<file path="src/rtl/sfu_step_scheduler.sv">
// sfu_step_scheduler: sequences the SFU datapath over a multi-step job. It issues one step
// request per step, counts INPUT_LENGTH result beats per step and forwards them downstream
// with tlast on the last beat of each step.
// Optional macro SFU_SCHED_OUTREG_EN: drive the output stream from a 2-entry skid buffer.
module sfu_step_scheduler #(
    parameter int unsigned INPUT_LENGTH = 16,
    parameter int unsigned NUM_CH       = 32,
    parameter int unsigned DATA_W       = 16,
    parameter int unsigned STEP_W       = 8
) (
    input  logic                     clk,
    input  logic                     rst,
    input  logic                     start,
    input  logic [STEP_W-1:0]        params_step_num,
    output logic                     busy,
    output logic                     done,
    output logic                     step_req,
    input  logic                     step_ack,
    output logic [STEP_W-1:0]        step_idx,
    input  logic                     s_axis_tvalid,
    output logic                     s_axis_tready,
    input  logic [NUM_CH*DATA_W-1:0] s_axis_tdata,
    output logic                     m_sfu_axis_tvalid,
    input  logic                     m_sfu_axis_tready,
    output logic [NUM_CH*DATA_W-1:0] m_sfu_axis_tdata,
    output logic                     m_sfu_axis_tlast,
    output logic                     err_stray
);
    localparam int unsigned CntW = $clog2(INPUT_LENGTH);
    localparam logic [CntW-1:0] LastBeat = CntW'(INPUT_LENGTH - 1);

    typedef enum logic [1:0] {StIdle, StReq, StStream, StDone} state_e;

    state_e             state_q, state_d;
    logic [STEP_W-1:0]  steps_q, steps_d;
    logic [STEP_W-1:0]  step_idx_q, step_idx_d;
    logic [CntW-1:0]    beat_cnt_q, beat_cnt_d;
    logic               busy_q, busy_d;
    logic               done_q, done_d;
    logic               step_req_q, step_req_d;
    logic               err_q, err_d;
    logic               in_hs;
    logic               in_last;
    logic               out_empty_next;

    assign in_hs   = s_axis_tvalid && s_axis_tready;
    assign in_last = (beat_cnt_q == LastBeat);

`ifdef SFU_SCHED_OUTREG_EN
    logic [NUM_CH*DATA_W-1:0] head_data_q, head_data_d, tail_data_q, tail_data_d;
    logic                     head_last_q, head_last_d, tail_last_q, tail_last_d;
    logic [1:0]               cnt_q, cnt_d;
    logic                     rdy_q, rdy_d;
    logic                     pop;

    assign pop = (cnt_q != 2'd0) && m_sfu_axis_tready;

    // Skid buffer: pop shifts tail into head, push fills the first free slot.
    always_comb begin
        head_data_d = head_data_q;
        head_last_d = head_last_q;
        tail_data_d = tail_data_q;
        tail_last_d = tail_last_q;
        cnt_d       = cnt_q;
        if (pop) begin
            head_data_d = tail_data_q;
            head_last_d = tail_last_q;
            cnt_d       = cnt_q - 2'd1;
        end
        if (in_hs) begin
            if (cnt_d == 2'd0) begin
                head_data_d = s_axis_tdata;
                head_last_d = in_last;
            end else begin
                tail_data_d = s_axis_tdata;
                tail_last_d = in_last;
            end
            cnt_d = cnt_d + 2'd1;
        end
    end

    // Ready is registered: offer a slot only if one is free after this edge.
    assign rdy_d          = (state_d == StStream) && (cnt_d != 2'd2);
    assign out_empty_next = (cnt_d == 2'd0);

    // Skid buffer state; reset discards any buffered beat.
    always_ff @(posedge clk) begin
        if (!rst) begin
            head_data_q <= '0;
            head_last_q <= 1'b0;
            tail_data_q <= '0;
            tail_last_q <= 1'b0;
            cnt_q       <= 2'd0;
            rdy_q       <= 1'b0;
        end else begin
            head_data_q <= head_data_d;
            head_last_q <= head_last_d;
            tail_data_q <= tail_data_d;
            tail_last_q <= tail_last_d;
            cnt_q       <= cnt_d;
            rdy_q       <= rdy_d;
        end
    end

    assign s_axis_tready     = rdy_q;
    assign m_sfu_axis_tvalid = (cnt_q != 2'd0);
    assign m_sfu_axis_tdata  = head_data_q;
    assign m_sfu_axis_tlast  = head_last_q;
`else
    assign s_axis_tready     = m_sfu_axis_tready && (state_q == StStream);
    assign m_sfu_axis_tvalid = s_axis_tvalid && (state_q == StStream);
    assign m_sfu_axis_tdata  = (state_q == StStream) ? s_axis_tdata : '0;
    assign m_sfu_axis_tlast  = (state_q == StStream) && in_last;
    assign out_empty_next    = 1'b1;
`endif

    // Next-state logic; done is raised one cycle early so it can be registered.
    always_comb begin
        state_d    = state_q;
        steps_d    = steps_q;
        step_idx_d = step_idx_q;
        beat_cnt_d = beat_cnt_q;
        done_d     = 1'b0;
        err_d      = err_q;
        case (state_q)
            StIdle: begin
                if (start) begin
                    err_d = 1'b0;
                    if (params_step_num != '0) begin
                        steps_d    = params_step_num;
                        step_idx_d = '0;
                        beat_cnt_d = '0;
                        state_d    = StReq;
                    end else begin
                        done_d = 1'b1;
                    end
                end else if (s_axis_tvalid) begin
                    err_d = 1'b1;
                end
            end
            StReq: begin
                if (step_req_q && step_ack) begin
                    beat_cnt_d = '0;
                    state_d    = StStream;
                end
            end
            StStream: begin
                if (in_hs) begin
                    if (in_last) begin
                        beat_cnt_d = '0;
                        if (step_idx_q == steps_q - STEP_W'(1)) begin
                            state_d = StDone;
                            done_d  = out_empty_next;
                        end else begin
                            step_idx_d = step_idx_q + STEP_W'(1);
                            state_d    = StReq;
                        end
                    end else begin
                        beat_cnt_d = beat_cnt_q + CntW'(1);
                    end
                end
            end
            StDone: begin
                if (done_q) begin
                    state_d = StIdle;
                end else begin
                    done_d = out_empty_next;
                end
            end
            default: state_d = StIdle;
        endcase
        busy_d     = (state_d != StIdle);
        step_req_d = (state_d == StReq);
    end

    // FSM, counters and registered control outputs.
    always_ff @(posedge clk) begin
        if (!rst) begin
            state_q    <= StIdle;
            steps_q    <= '0;
            step_idx_q <= '0;
            beat_cnt_q <= '0;
            busy_q     <= 1'b0;
            done_q     <= 1'b0;
            step_req_q <= 1'b0;
            err_q      <= 1'b0;
        end else begin
            state_q    <= state_d;
            steps_q    <= steps_d;
            step_idx_q <= step_idx_d;
            beat_cnt_q <= beat_cnt_d;
            busy_q     <= busy_d;
            done_q     <= done_d;
            step_req_q <= step_req_d;
            err_q      <= err_d;
        end
    end

    assign busy      = busy_q;
    assign done      = done_q;
    assign step_req  = step_req_q;
    assign step_idx  = step_idx_q;
    assign err_stray = err_q;
endmodule

</file>
<file path="config.mk">
export PLATFORM = ihp-sg13g2
export DESIGN_NAME = sfu_step_scheduler
export DESIGN_NICKNAME = d
export VERILOG_FILES = /design/src/rtl/sfu_step_scheduler.sv
export SDC_FILE = /design/constraint.sdc
export NUM_CORES = 1
export LEC_CHECK = 0
export BUFFER_PORTS_ARGS = -buffer_cell sg13g2_buf_2
export CAP_MARGIN = 5
export CORE_AREA = 18 18 343 346
export CTS_CLUSTER_SIZE = 5
export DETAILED_ROUTE_END_ITERATION = 16
export DIE_AREA = 0 0 361 364
export GPL_TIMING_DRIVEN = 0
export PLACE_DENSITY_LB_ADDON = 0.25
export SETUP_SLACK_MARGIN = 0.02
export SYNTH_ARGS = -nofsm -noshare
export SYNTH_HDL_FRONTEND = slang
export SYNTH_SLANG_ARGS = --single-unit
</file>
<file path="constraint.sdc">
create_clock -name clk -period 2.5 [get_ports clk]
set_input_delay 0.25 -clock clk [delete_from_list [all_inputs] [get_ports clk]]
set_output_delay 0.25 -clock clk [all_outputs]
set_load 0.03 [all_outputs]
</file>
### After elaboration in Yosys (flattened, before gate mapping)

Cells that the tools add are included.

| word-level totals | value |
|---|---|
| register bits | 26 |
| input bits | 526 |
| output and inout bits | 527 |
| logic and storage cells | 68 |

| operators by class | value |
|---|---|
| $add $sub $neg | 3 |
| equality and inequality tests | 12 |
| multiplexer cells | 30 |
| reductions and logical operators | 15 |

Operators by type and width:

| operator | number |
|---|---|
| two-way mux 512 bit | 1 |
| two-way mux 8 bit | 5 |
| two-way mux 4 bit | 5 |
| case mux 8 bit (2 select lines) | 1 |
| two-way mux 2 bit | 7 |
| != test 2 bit, second input constant | 6 |
| case mux 4 bit (3 select lines) | 1 |
| adder 8 x 1 -> 8 bit, second input constant | 1 |
| equality test 8 bit | 1 |
| two-way mux 1 bit | 8 |
| case mux 2 bit (4 select lines) | 1 |
| nonzero test 8 bit | 1 |
| subtractor 8 x 1 -> 8 bit, second input constant | 1 |
| AND reduction 6 bit | 1 |
| nonzero test 2 bit | 3 |
| logical AND 1 bit | 5 |
| AND reduction 5 bit | 1 |
| adder 4 x 1 -> 4 bit, second input constant | 1 |
| equality test 2 x 1 -> 1 bit, second input constant | 2 |
| equality test 2 bit, second input constant | 2 |
| equality test 4 bit, second input constant | 1 |
| case mux 1 bit (3 select lines) | 1 |
| AND reduction 3 bit | 1 |
| nonzero test 3 bit | 1 |
| 2 further kinds | 2 |

### Longest topological paths before layout

Gate-level depths: netlist (run 1).

| logic depth | value |
|---|---|
| depth in word-level cells | 7 |
| gate-level depth with buffers | 11 |
| gate-level depth less buffers | 7 |

### Least setup slack after synthesis (run 1)

OpenSTA, ideal clock, no wires.

| timing path | value |
|---|---|
| kind | reg-to-reg |
| start point | register step_idx_q[3] (netlist: step_idx[3]) |
| end point | register step_idx_q[7] (netlist: step_idx[7]) |
| library setup time | 0.127 ns |
| data arrival time | 1.316 ns |
| slack | 1.057 ns |
| stages on the path, launching flop included | 10 |
| buffers on the path | 2 |
| cells stage by stage | dfrbpq_1 -> xor2_1 -> mux2_1 -> a21o_1 -> and4_2 -> a21o_1 -> buf_8 -> buf_16 -> or4_1 -> a21oi_1 |

| on the way | value |
|---|---|
| word-level cells in the longest chain between the ends | 5 |
| elaborated cells between the ends (all ways) | 8 |
| classes of those cells | add/sub (1); eq/ne (2); mux (4); reduce/logical (1) |

Ends and longest elaborated chain:

| what | RTL line | source |
|---|---|---|
| start, declared | 36 | `logic [STEP_W-1:0] step_idx_q, step_idx_d;` |
| start signal, assigned | 190 | `step_idx_q <= step_idx_d;` |
| adder 8 x 1 -> 8 bit | 155 | `step_idx_d = step_idx_q + STEP_W'(1);` |
| two-way mux 8 bit | 151 | `if (step_idx_q == steps_q - STEP_W'(1)) begin` |
| two-way mux 8 bit | 149 | `if (in_last) begin` |
| two-way mux 8 bit | 148 | `if (in_hs) begin` |
| case mux 8 bit (2 select lines) | 125 | `case (state_q)` |

Several ways; a longest one is shown, not always the timed one. The select of a mux whose other input is x is not followed.
A chain may end at the register's enable or synchronous reset.

### Worst setup path in the final report (run 1)

| timing path | value |
|---|---|
| start point | register state_q[1] |
| end point | output port m_sfu_axis_tdata[415] |

| on the way | value |
|---|---|
| word-level cells in the longest chain between the ends | 2 |

Ends and longest elaborated chain:

| what | RTL line | source |
|---|---|---|
| start, declared | 34 | `state_e state_q, state_d;` |
| start signal, assigned | 179 | `state_q <= StIdle;` |
| start signal, assigned | 188 | `state_q <= state_d;` |
| equality test 2 bit | 112 | `assign m_sfu_axis_tdata = (state_q == StStream) ? s_axis_tdata : '0;` |
| two-way mux 512 bit | 112 |  |
| end, declared | 25 | `output logic [NUM_CH*DATA_W-1:0] m_sfu_axis_tdata,` |

No other way between the ends.

==> results.yml, run 1 <==
status:
  status: "finished, final reports clean"
placed_design:
  dp.cells: 1910
  dp_slack_ns: 0.3085
  place_hpwl_um: 87060
  port_buffers: 1052
  place_congestion: 0.8168
clocking:
  clockBufferDepth: 2
  cts_num_sinks: 26
  cts-htree-levels: 2
  cts_root_buf: "buf_16"
  cts_tree: "built"
  numCtsBuffers: 5
  postCtsHoldBufs: 0
  insertion_delay_ns: 0.14
  clk_pin_slew_ns: 0.02
die:
  nWellTaps: 0
  num_rows: 86
  die-width_um: 361
  start_util_pct: 7.658
  dieHeight_um: 364
  coreArea_sq_um: 105500
  ios: 1053
  die-area_sq_um: 131400
synthesis:
  yosys.area_share.xor_xnor_pct: 0.8985
  synth_commonest_cells: "525 x and2_1, 62 x buf_1, 27 x nand2_1"
  synthCells: 772
  syn_area_per_cell_sq_um: 10.46
  synth-compound-area-share_pct: 5.434
  synth.most_common_cell: "and2_1"
  yosysWarnings: 1
  netlist_area_sq_um: 8078
  synthSimpleGateAreaFrac_pct: 68.67
  yosys-mux-area-fraction_pct: 0.6739
  synth_comb_area_leader: "simple AND/OR/NAND/NOR gates"
  ys_types: 35
  synth_top_area_share_pct: 58.96
  synthTopCellsByArea: "and2_1 59%, dfrbpq_1 16%, buf_1 5.6%"
  synth-main-ff-cell: "dfrbpq_1"
  seq_area_frac_synth_pct: 15.77
  yosys.area.top_type: "and2_1"
  ys_ff_latch: 26
hold_path:
  hold_class: "in -> reg"
  worstHoldStart: "params_step_num[5]"
timing:
  tns_ns: 0
  skew_ns: 0.002028
  finalSetupViolations: 0
  clock.fmax_mhz: 457.3
  drv_fanout: 0
  rsz0062_at_grt: "no"
  finalCritPeriodShare_pct: 87.47
  layout_min_cycle_time_ns: 2.187
  whs_ns: 0.2977
  finalWorstSetupSlack_ns: 0.3131
  report.final.slew_viol_count: 0
  slew_headroom_pct: 88.33
  worst_pin_slew_ns: 0.2926
  hold_violations: 0
worst_setup_path:
  critical_path_class: "reg -> out"
  cp-startpoint: "state_q[1]$_SDFF_PN0_"
  critPathMostFrequentCell: "buf_1"
  path_cells: "buf_2 > nor2b_2 > buf_8 > buf_1 > buf_2 > buf_1 > buf_1 > buf_1 > buf_1 > and2_1 > buf_2"
  cp.required_ns: 2.25
  critPathLaunchType: "register"
  r2r-start: "steps_q[1]$_SDFFE_PN0P_"
  slowest_delay_ns: 0.20
  slowest_stage: "buf_1"
  end_kind: "primary output"
  crit_fanout: 8
  worstPathArrival_ns: 1.94
  r2r_setup_slack_ns: 0.76
detailed_routing:
  wl_um: 91860
  via_per_inst: 4.948
  post_drt_wl_per_cell_um: 47.87
  dr.pass1.iters: 5
  drc: 0
  dr_total_vias: 9496
  ant_nets: 0
  drt-initial-drc-count: 535
pwr:
  peakVddDrop_mv: 2.915
  p_leak_nw: 5520
  p_per_area_nw_per_um2: 114.9
  finalPower_mw: 2.125
global_route:
  grt_first_pass_wirelength_um: 114800
  antenna_found_initial: 9
  grt_pass1_vias: 9822
  grt_max_degree: 11
  grt-ovfl-total: 0
  grt_usage_pct: 8.547
layout:
  synthToLayoutAreaGrowth_pct: 129.0
  layout.nets: 2445
  final_layout_size_suffix_gt1_share_pct: 56.07
  antennaDiodeCount: 0
  stdcell_count: 1919
run:
  drv_cap: 0
-- worst max-delay path, delay by kind of cell, from the launching register on --
kind	cells	cell delay, ns
DFF	1	0.17
buffers and inverters	9	1.36
and+or+nand+nor	2	0.26
-- repair_timing --
item / 4_1_cts / 5_1_grt
setup endpoints to repair: 0 / 16
gates resized for setup: 0 / 1
setup buffers: 0 / 0
-- report_power, final --
part	internal [mW]	switching [mW]	total, mW
Sequential	0.593	0.0115	0.604
Combinational	0.485	0.605	1.09
Clock	0.294	0.131	0.430
Total	1.37	0.747	2.12
-- cell usage in the layout (no fill, tap or decap), types with 12 or more instances in the layout --
cell type,synthesis,layout
nand2_1,27,27
o21ai_1,15,15
buf_1,62,124
dfrbpq_1,26,26
nor2_1,18,18
inv_1,10,12
tiehi,1,26
a21oi_1,20,20
buf_2,3,1056
and2_1,525,525
-- logic make-up (layout without fill, tap and decap cells) --
family | Yosys count | in the layout
flops | 26 | 26
simple gates | 610 | 610
compound gates | 45 | 45
other cells | 1 | 26
buf+inv | 82 | 1204
xor+xnor | 5 | 5
mux | 3 | 3
-- layer usage --
metal   vias up  routed length, um  GRT usage (%)
Metal2     4556              38280          16.27
Metal1     4643                  -              -
Metal3      279              48040          16.13
Metal4       18               5406          1.903
Metal5        -                129              0
-- layout make-up --
| type | count | area, sq um |
|---|---|---|
| inverter | 11 | 61.69 |
| clock buffer | 5 | 226.8 |
| multi-input combinational | 663 | 6113 |
| fill | 7963 | 86980 |
| sequential | 26 | 1274 |
| timing repair buffer | 1115 | 10000 |
| buffer | 71 | 622.3 |
| tie | 26 | 188.7 |
| clock inverter | 2 | 10.89 |
-- flip-flops by register name, indices dropped and copies added, names as in the netlist --
name        cells
step_idx        8
steps_q         8
step_req        1
beat_cnt_q      4
busy            1
err_stray       1
done            1
state_q         2
-- metrics by stage --
step	util (%)	area [sq um]
detailed placement	17.30	18250
floorplan	-	8259
finish	17.54	18500
global placement	16.88	17800
CTS	17.52	18480
global route	17.54	18500
-- worst paths after layout --
check,cells after the start,to
max,11,m_sfu_axis_tdata[415]
min,3,steps_q[5]$_SDFFE_PN0P_
max reg2reg,10,step_idx[6]$_SDFFE_PN0P_
min reg2reg,2,err_stray$_SDFFE_PN0P_
(Power assumes the default switching activity.)
==> run 2: changes to the inputs <==
--- a/config.mk
+++ b/config.mk
@@ -12,6 +12,7 @@
 export DETAILED_ROUTE_END_ITERATION = 16
 export DIE_AREA = 0 0 361 364
 export GPL_TIMING_DRIVEN = 0
+export MAX_ROUTING_LAYER = Metal4
 export PLACE_DENSITY_LB_ADDON = 0.25
 export SETUP_SLACK_MARGIN = 0.02
 export SYNTH_ARGS = -nofsm -noshare
==> run 2 against run 1 <==
  * Core utilization barely moved
  * Critical path type unchanged
  * Largest cell class unchanged
  * Setup slack better by 0.021 ns
  * Highest routed layer is now Metal4
  * Cell area is 0.26% higher
==> results.yml, run 2 (synthesized netlist as in run 1, its figures left out) <==
pwr:
  peakVddDrop_mv: 2.531
  p_per_area_nw_per_um2: 114.7
  p_leak_nw: 5512
die:
  die-width_um: 361
  num_rows: 86
  coreArea_sq_um: 105500
  start_util_pct: 7.658
  nWellTaps: 0
  die-area_sq_um: 131400
  ios: 1053
  dieHeight_um: 364
worst_setup_path:
  end_kind: "primary output"
  reg2reg_depth: 13
  crit_fanout: 8
  worstPathArrival_ns: 1.92
  r2r_setup_slack_ns: 0.75
  endpoint: "m_sfu_axis_tdata[420]"
  reg2reg_to: "step_idx[7]$_SDFFE_PN0P_"
  cp.required_ns: 2.25
  cp-startpoint: "state_q[0]$_SDFF_PN0_"
  critPathLaunchType: "register"
  r2r-start: "state_q[0]$_SDFF_PN0_"
  critical_path_class: "reg -> out"
detailed_routing:
  wl_um: 94900
  ant_nets: 0
  drt-initial-drc-count: 645
  via_per_inst: 4.982
  dr.pass1.iters: 4
  post_drt_wl_per_cell_um: 49.25
  dr_total_vias: 9600
  drc: 0
timing:
  worst_pin_slew_ns: 0.2753
  whs_ns: 0.2936
  report.final.slew_viol_count: 0
  rsz0062_at_grt: "no"
  layout_min_cycle_time_ns: 2.166
  tns_ns: 0
  hold_violations: 0
  drv_fanout: 0
  clock.fmax_mhz: 461.8
  finalCritPeriodShare_pct: 86.62
  slew_headroom_pct: 89.02
  finalSetupViolations: 0
  skew_ns: 0.001448
clocking:
  cts_num_sinks: 26
  cts_tree: "built"
  cts_root_buf: "buf_16"
  numCtsBuffers: 5
  clockBufferDepth: 2
  insertion_delay_ns: 0.14
  cts-htree-levels: 2
  clk_pin_slew_ns: 0.02
layout:
  layout.nets: 2445
  synthToLayoutAreaGrowth_pct: 129.6
  nFillCells: 7977
  final_common_cell: "buf_2"
  final_util_pct: 17.58
  layout_common_cells: "1,058 x buf_2, 525 x and2_1, 122 x buf_1"
  final_layout_size_suffix_gt1_share_pct: 56.18
hold_path:
  hold_class: "reg -> reg"
global_route:
  grt_pass1_vias: 9935
  grt-ovfl-total: 0
  grt_usage_pct: 12.25
  grt_first_pass_wirelength_um: 118200
  grt_max_degree: 11
  antenna_found_initial: 8
placed_design:
  place_congestion: 0.9619
  port_buffers: 1052
  place_hpwl_um: 89000
run:
  drv_cap: 0
status:
  status: "finished, final reports clean"
run 2: worst min path at each step:
stage | endpoint | slack [ns] | startpoint | cells after the start
floorplan | steps_q[6]$_SDFFE_PN0P_ | 0.29 | steps_q[6]$_SDFFE_PN0P_ | 2
global placement | err_stray$_SDFFE_PN0P_ | 0.29 | err_stray$_SDFFE_PN0P_ | 2
detailed placement | err_stray$_SDFFE_PN0P_ | 0.30 | err_stray$_SDFFE_PN0P_ | 2
CTS | steps_q[4]$_SDFFE_PN0P_ | 0.29 | params_step_num[4] | 3
global route | steps_q[4]$_SDFFE_PN0P_ | 0.30 | params_step_num[4] | 3
finish | err_stray$_SDFFE_PN0P_ | 0.29 | err_stray$_SDFFE_PN0P_ | 2
run 2: power by group:
| group | total [mW] | switching, mW | internal, mW |
|---|---|---|---|
| Clock | 0.428 | 0.129 | 0.294 |
| Sequential | 0.604 | 0.0113 | 0.593 |
| Combinational | 1.10 | 0.609 | 0.486 |
run 2: routing by layer:
layer | track usage, % | vias to the layer above | wire [um]
Metal2 | 17.88 | 4695 | 41230
Metal1 | - | 4651 | -
Metal3 | 17.12 | 254 | 51010
Metal4 | 0.4361 | 0 | 2664
Metal5 | - | - | 0
run 2: timing repair:
item | CTS | global route
setup endpoints to repair | 0 | 38
setup buffers | 0 | 0
gates resized for setup | 0 | 3
hold buffers | 0 | 0
run 2: worst max-delay path: stages, from the launching register on:
cell and delay [ns]:
dfrbpq_1 0.16, buf_1 0.07, buf_1 0.15, nor2b_2 0.08, buf_8 0.11, buf_1 0.15, buf_2 0.17, buf_1 0.15
buf_2 0.15, buf_1 0.14, buf_1 0.17, and2_1 0.15, buf_2 0.13
run 2: per-stage QoR:
stage,instance area [sq um],power [mW],cells,worst slack [ns]
after floorplan,8259,1.088,797,1.057
after global placement,17800,1.680,1849,0.5865
after detailed placement,18250,1.705,1910,0.2158
after CTS,18480,2.137,1917,0.05500
after global routing,18550,2.226,1927,0.06626
final,18550,2.127,1927,0.3345
run 2: final cells by class:
type                       count  area, sq um  area share (%)
timing repair buffer        1115        10010           53.95
multi-input combinational    663         6113           32.96
sequential                    26         1274           6.868
buffer                        71        622.3           3.356
clock buffer                   5        226.8           1.223
tie                           26        188.7           1.017
inverter                      11        61.69          0.3326
antenna                        8        43.55          0.2348
clock inverter                 2        10.89         0.05870
